`config.mk`:
```
export PLATFORM = asap7
export DESIGN_NAME = if_trace_queue
export DESIGN_NICKNAME = d
export VERILOG_FILES = /design/src/rtl/if_trace_queue_pkg.sv /design/src/rtl/if_trace_queue_storage.sv /design/src/rtl/if_trace_queue.sv
export SDC_FILE = /design/constraint.sdc
export NUM_CORES = 2
export LEC_CHECK = 0
export BUFFER_PORTS_ARGS = -buffer_cell BUFx2_ASAP7_75t_R
export CAP_MARGIN = 15
export CORE_ASPECT_RATIO = 0.6
export CORE_MARGIN = 1
export CORE_UTILIZATION = 40
export CORNER = BC
export CTS_CLUSTER_DIAMETER = 30
export DETAILED_ROUTE_END_ITERATION = 16
export GPL_TIMING_DRIVEN = 0
export PLACE_DENSITY_LB_ADDON = 0.3
export SYNTH_ARGS = -nofsm -noshare
export SYNTH_HDL_FRONTEND = slang
export SYNTH_SLANG_ARGS = --single-unit
```
`constraint.sdc`:
```
# times in ps, capacitances in fF
create_clock -name clk -period 608 [get_ports clk]
set_clock_uncertainty 5 [all_clocks]
set_input_delay 30.4 -clock clk [delete_from_list [all_inputs] [get_ports clk]]
set_output_delay 30.4 -clock clk [all_outputs]
set_load 2 [all_outputs]
```
`src/rtl/if_trace_queue_pkg.sv`:
```
// Shared types for the gouram trace path: the trace element format and the
// serve-side state encoding used by the IF trace queue.
package gouram_datatypes;

    // One trace element as produced by the IF tracker.
    typedef struct packed {
        logic [31:0] instruction;
        logic [31:0] addr;
    } trace_output;

    // Serve FSM: idle waits for a request, release waits for it to drop.
    typedef enum logic {
        SERVE_IDLE    = 1'b0,
        SERVE_RELEASE = 1'b1
    } serve_state_t;

endpackage

```
`src/rtl/if_trace_queue_storage.sv`:
```
// Simple dual-port RAM holding queue entries. Writes are synchronous; the read
// port is combinational so a same-edge write to the read address is seen only
// on the following cycle (read-first behaviour).
module trace_queue_storage #(
    parameter int  DEPTH      = 16,
    parameter type entry_type = logic [95:0]
) (
    input  logic                     clk,
    input  logic                     wr_en,
    input  logic [$clog2(DEPTH)-1:0] wr_addr,
    input  entry_type                wr_data,
    input  logic [$clog2(DEPTH)-1:0] rd_addr,
    output entry_type                rd_data
);

    entry_type mem [DEPTH];

    // Write port: at most one entry stored per cycle.
    always_ff @(posedge clk) begin
        if (wr_en) begin
            mem[wr_addr] <= wr_data;
        end
    end

    assign rd_data = mem[rd_addr];

endmodule

```
`src/rtl/if_trace_queue.sv`:
```
// Responder side of the request/present/valid trace handshake: buffers trace
// elements with their IF-stage end timestamps and hands them to the validity
// filter one per request, in FIFO order, while counting dropped pushes.
module if_trace_queue
    import gouram_datatypes::*;
#(
    parameter int  DEPTH            = 16,
    parameter type trace_format     = trace_output,
    parameter int  DROP_COUNT_WIDTH = 16
) (
    input  logic                        clk,
    input  logic                        rst,
    input  logic                        ready_signal,
    input  trace_format                 trace_element_in,
    input  logic [31:0]                 if_stage_end_in,
    input  logic                        data_request,
    output logic                        data_present,
    output logic                        data_valid,
    output trace_format                 trace_element_out,
    output logic [31:0]                 if_stage_end_out,
    output logic [$clog2(DEPTH):0]      occupancy,
    output logic                        overflow,
    output logic [DROP_COUNT_WIDTH-1:0] drop_count,
    input  logic                        clear_overflow
);

    localparam int AW = $clog2(DEPTH);
    localparam int OW = AW + 1;

    typedef struct packed {
        trace_format element;
        logic [31:0] timestamp;
    } entry_t;

    logic [AW-1:0] rd_ptr;
    logic [AW-1:0] wr_ptr;
    logic [OW-1:0] occ_next;
    serve_state_t  state;
    serve_state_t  state_next;
    logic          pop;
    logic          full;
    logic          push_accept;
    logic          push_drop;
    entry_t        wr_entry;
    entry_t        rd_entry;

    assign full        = (occupancy == OW'(DEPTH));
    assign push_accept = ready_signal && (!full || pop);
    assign push_drop   = ready_signal && full && !pop;
    assign wr_entry    = '{element: trace_element_in, timestamp: if_stage_end_in};

    trace_queue_storage #(
        .DEPTH      (DEPTH),
        .entry_type (entry_t)
    ) u_storage (
        .clk     (clk),
        .wr_en   (push_accept),
        .wr_addr (wr_ptr),
        .wr_data (wr_entry),
        .rd_addr (rd_ptr),
        .rd_data (rd_entry)
    );

    // Serve FSM: pop once per request, then wait for the request to drop.
    always_comb begin
        state_next = state;
        pop        = 1'b0;
        case (state)
            SERVE_IDLE: begin
                if (data_request && (occupancy != '0)) begin
                    pop        = 1'b1;
                    state_next = SERVE_RELEASE;
                end
            end
            SERVE_RELEASE: begin
                if (!data_request) begin
                    state_next = SERVE_IDLE;
                end
            end
        endcase
    end

    // Serve FSM state register.
    always_ff @(posedge clk) begin
        if (rst) begin
            state <= SERVE_IDLE;
        end else begin
            state <= state_next;
        end
    end

    // Entry count after this edge; a simultaneous push and pop cancel out.
    always_comb begin
        occ_next = occupancy;
        if (push_accept && !pop) begin
            occ_next = occupancy + OW'(1);
        end else if (!push_accept && pop) begin
            occ_next = occupancy - OW'(1);
        end
    end

    // Pointers, occupancy and the registered non-empty flag.
    always_ff @(posedge clk) begin
        if (rst) begin
            rd_ptr       <= '0;
            wr_ptr       <= '0;
            occupancy    <= '0;
            data_present <= 1'b0;
        end else begin
            if (push_accept) begin
                wr_ptr <= wr_ptr + AW'(1);
            end
            if (pop) begin
                rd_ptr <= rd_ptr + AW'(1);
            end
            occupancy    <= occ_next;
            data_present <= (occ_next != '0);
        end
    end

    // Delivery registers: load the head entry on a pop and hold it otherwise.
    always_ff @(posedge clk) begin
        if (rst) begin
            data_valid        <= 1'b0;
            trace_element_out <= '0;
            if_stage_end_out  <= '0;
        end else begin
            data_valid <= pop;
            if (pop) begin
                trace_element_out <= rd_entry.element;
                if_stage_end_out  <= rd_entry.timestamp;
            end
        end
    end

    // Overflow bookkeeping; a drop in the same cycle as a clear still counts.
    always_ff @(posedge clk) begin
        if (rst) begin
            overflow   <= 1'b0;
            drop_count <= '0;
        end else if (push_drop) begin
            overflow <= 1'b1;
            if (clear_overflow) begin
                drop_count <= DROP_COUNT_WIDTH'(1);
            end else if (drop_count != '1) begin
                drop_count <= drop_count + DROP_COUNT_WIDTH'(1);
            end
        end else if (clear_overflow) begin
            overflow   <= 1'b0;
            drop_count <= '0;
        end
    end

endmodule
```
==> metrics.cfg <==
[worst_setup_path]
slowest_stage=NOR2x1
critPathTopFamily=buffers and inverters
crit_fanout=10
cpPeakStageDelay_ps=60
critPathRequiredTime_ps=687
ff2ff_path_depth=7
start_kind=register
crit_cells=7
regToRegSetupSlack_ps=247
r2r-end=trace_element_out[51]
crit_path_end_kind=register
cpMostUsedCell=BUFx2
regToRegStartpoint=rd_ptr[1]
startpoint=rd_ptr[1]
endpoint=trace_element_out[51]
arrival_ps=441
crit_type=reg2reg
crit_buf_inv=3
crit_chain=BUFx2 > BUFx3 > NOR2x1 > BUFx2 > AOI221x1 > AO221x1 > OA211x2

[power_and_ir_drop]
powerDensity_nw_per_um2=11300
vdd_drop_max_uv=4980
fin_total_pwr_uw=13700
p_leak_uw=0.810

[floorplanning]
die_w_um=69.3
rows=149
core-area_um2=2710
dieArea_um2=2940
fp.dieH_um=42.4
initial_core_util_pct=40.2
io_pins=221

[route]
first_pass_iters=5
antenna_left=0
drc_errors=0
wl_mm=39.2
wl_per_cell_um=4.00
first_iter_violations=2092
via_per_inst=8.97
vias=87900

[synthesis]
synth.cell_area_um2=1090
ys.flop_type=DFFHQNx1
ys_types=34
synth_area_leaders=DFFHQNx1, AO21x1, NOR2x1
synth_cells=8342
async_reset_ff_share_pct=0
synth-seq-cells=1665
syn_area_per_cell_um2=0.130
syn_nets=8443
ys_warn_count=1
synth.top_cell.area_share_pct=44.6
seq_area_frac_synth_pct=44.6
synth_top_cell_by_area=DFFHQNx1

[timing]
tns_ps=0
tightestPinTransition_ps=135
fmax_mhz=2770
slew_violations=0
setup_viol=0
rsz0062_at_grt=no
layout_setup_ws_ps=247
final-hold-violation-count=0
slew_headroom_pct=57.7
fin_crit_sh_pct=59.4
fin_crit_ps=361

[global_route]
grt_max_degree=29
grt_pass1_wl_mm=52.3
grt.total_usage_pct=15.3
grt_overflow=0
grt_pass1_vias=73200

[cts]
clk_path_buf_depth=3
htree_levels=3
numClockSinks=1665
cts_made_buffers=79
postCtsSetupBuffers=0
clkSlewWorstSetupHoldPaths_ps=17
cts-root-buf=BUFx16f
cts_tree=done
clk_latency_ps=97

[place]
dp_hpwl_mm=27.4
gp_congestion=0.637
io_buffers=218
place_worst_setup_slack_ps=261

[cells_and_area]
drive_above_1_share_pct=34.2
utilization_pct=44.7
final_common_cell=DFFHQNx1
area_delta_synth_final_pct=11.3
fin_nets=9391
mostFrequentLayoutCells=DFFHQNx1, AO21x1, BUFx2
diodes=0

[min_path]
hold_class=in2reg

[status]
status=complete, no violations

[job]
cap_violations=0

==> layout make-up <==
class / instances / area, um2
buffer: 773 / 62.2
clock buffer: 125 / 44.1
clock inverter: 18 / 2.22
fill: 13100 / 1500
inverter: 584 / 25.6
multi-input combinational: 5320 / 514
sequential: 1665 / 486
tap: 449 / 13.1
timing repair buffer: 867 / 63.2
==> cell families after synthesis <==
family | share of synthesized area [%]
flops | 44.6
buf+inv | 8.07
xor+xnor | 0.237
simple gates | 20.9
compound gates | 26.2
==> report_power, final <==
part	leakage (uW)	switching, uW	internal, uW
Combinational	0.528	2320	2070
Clock	0.0465	1540	2180
Sequential	0.235	413	5140
Total	0.810	4270	9390
==> state kept, by name (all words and copies together) (netlist names) <==
name	count
data_present	1
rd_ptr	4
state	1
occupancy	5
overflow	1
drop_count	16
data_valid	1
wr_ptr	4
trace_element_out	64
if_stage_end_out	32
u_storage.mem	1536
==> cell usage after synthesis, drive strengths merged (3+ instances only) <==
master     n
AND2     506
OR4       15
AO221     80
OR5        7
OA33      34
OA211    553
AO21    1591
AND4      10
AOI221   158
INV      584
AND5       4
NOR2    1096
NAND3      3
OAI21      5
AOI211     4
DFFHQN  1665
XNOR2     16
AND3      14
BUF      773
NAND2    751
OR2        4
OR3      167
AOI21      6
OA21     294
==> stage by stage <==
step / std cells / hold slack [ps] / cell area (um2)
floorplan: 8342 / 29.0 / 1090
global placement: 9009 / 36.0 / 1120
detailed placement: 9009 / 36.7 / 1120
CTS: 9801 / 0.0981 / 1210
global route: 9801 / 10.9 / 1210
finish: 9801 / 12.4 / 1210
==> worst min-delay path, cell delays in order <==
cell and delay [ps]:
BUFx2 10, BUFx2 12, BUFx2 12, BUFx2 12
BUFx2 12, BUFx2 16, AO21x1 16
==> worst min-delay path by stage <==
| stage | start | endpoint | slack [ps] | cells past startpoint |
|---|---|---|---|---|
| global route | trace_element_in[46] | u_storage.mem[15][78] | 11 | 6 |
| global placement | drop_count[7] | drop_count[7] | 36 | 1 |
| detailed placement | drop_count[7] | drop_count[7] | 37 | 1 |
| finish | if_stage_end_in[6] | u_storage.mem[9][6] | 12 | 7 |
| CTS | trace_element_in[44] | u_storage.mem[15][76] | 0.1 | 7 |
| floorplan | if_stage_end_in[16] | u_storage.mem[7][16] | 29 | 1 |
==> timing repair <==
item	4_1_cts	5_1_grt
gates resized for setup	0	0
endpoints found under the hold margin	1563	0
endpoints found under the setup margin	0	0
hold buffers	649	0
==> routing by layer <==
metal | vias up | GRT usage, % | wire [um]
M1 | 29800 | - | -
M2 | 48400 | 37.8 | 14500
M3 | 8876 | 26.4 | 15900
M4 | 780 | 8.73 | 7570
M5 | 69 | 2.50 | 1010
M6 | 4 | 0.667 | 220
M7 | - | 0.0450 | 13
No activity file was read; power rests on OpenSTA's default activity.
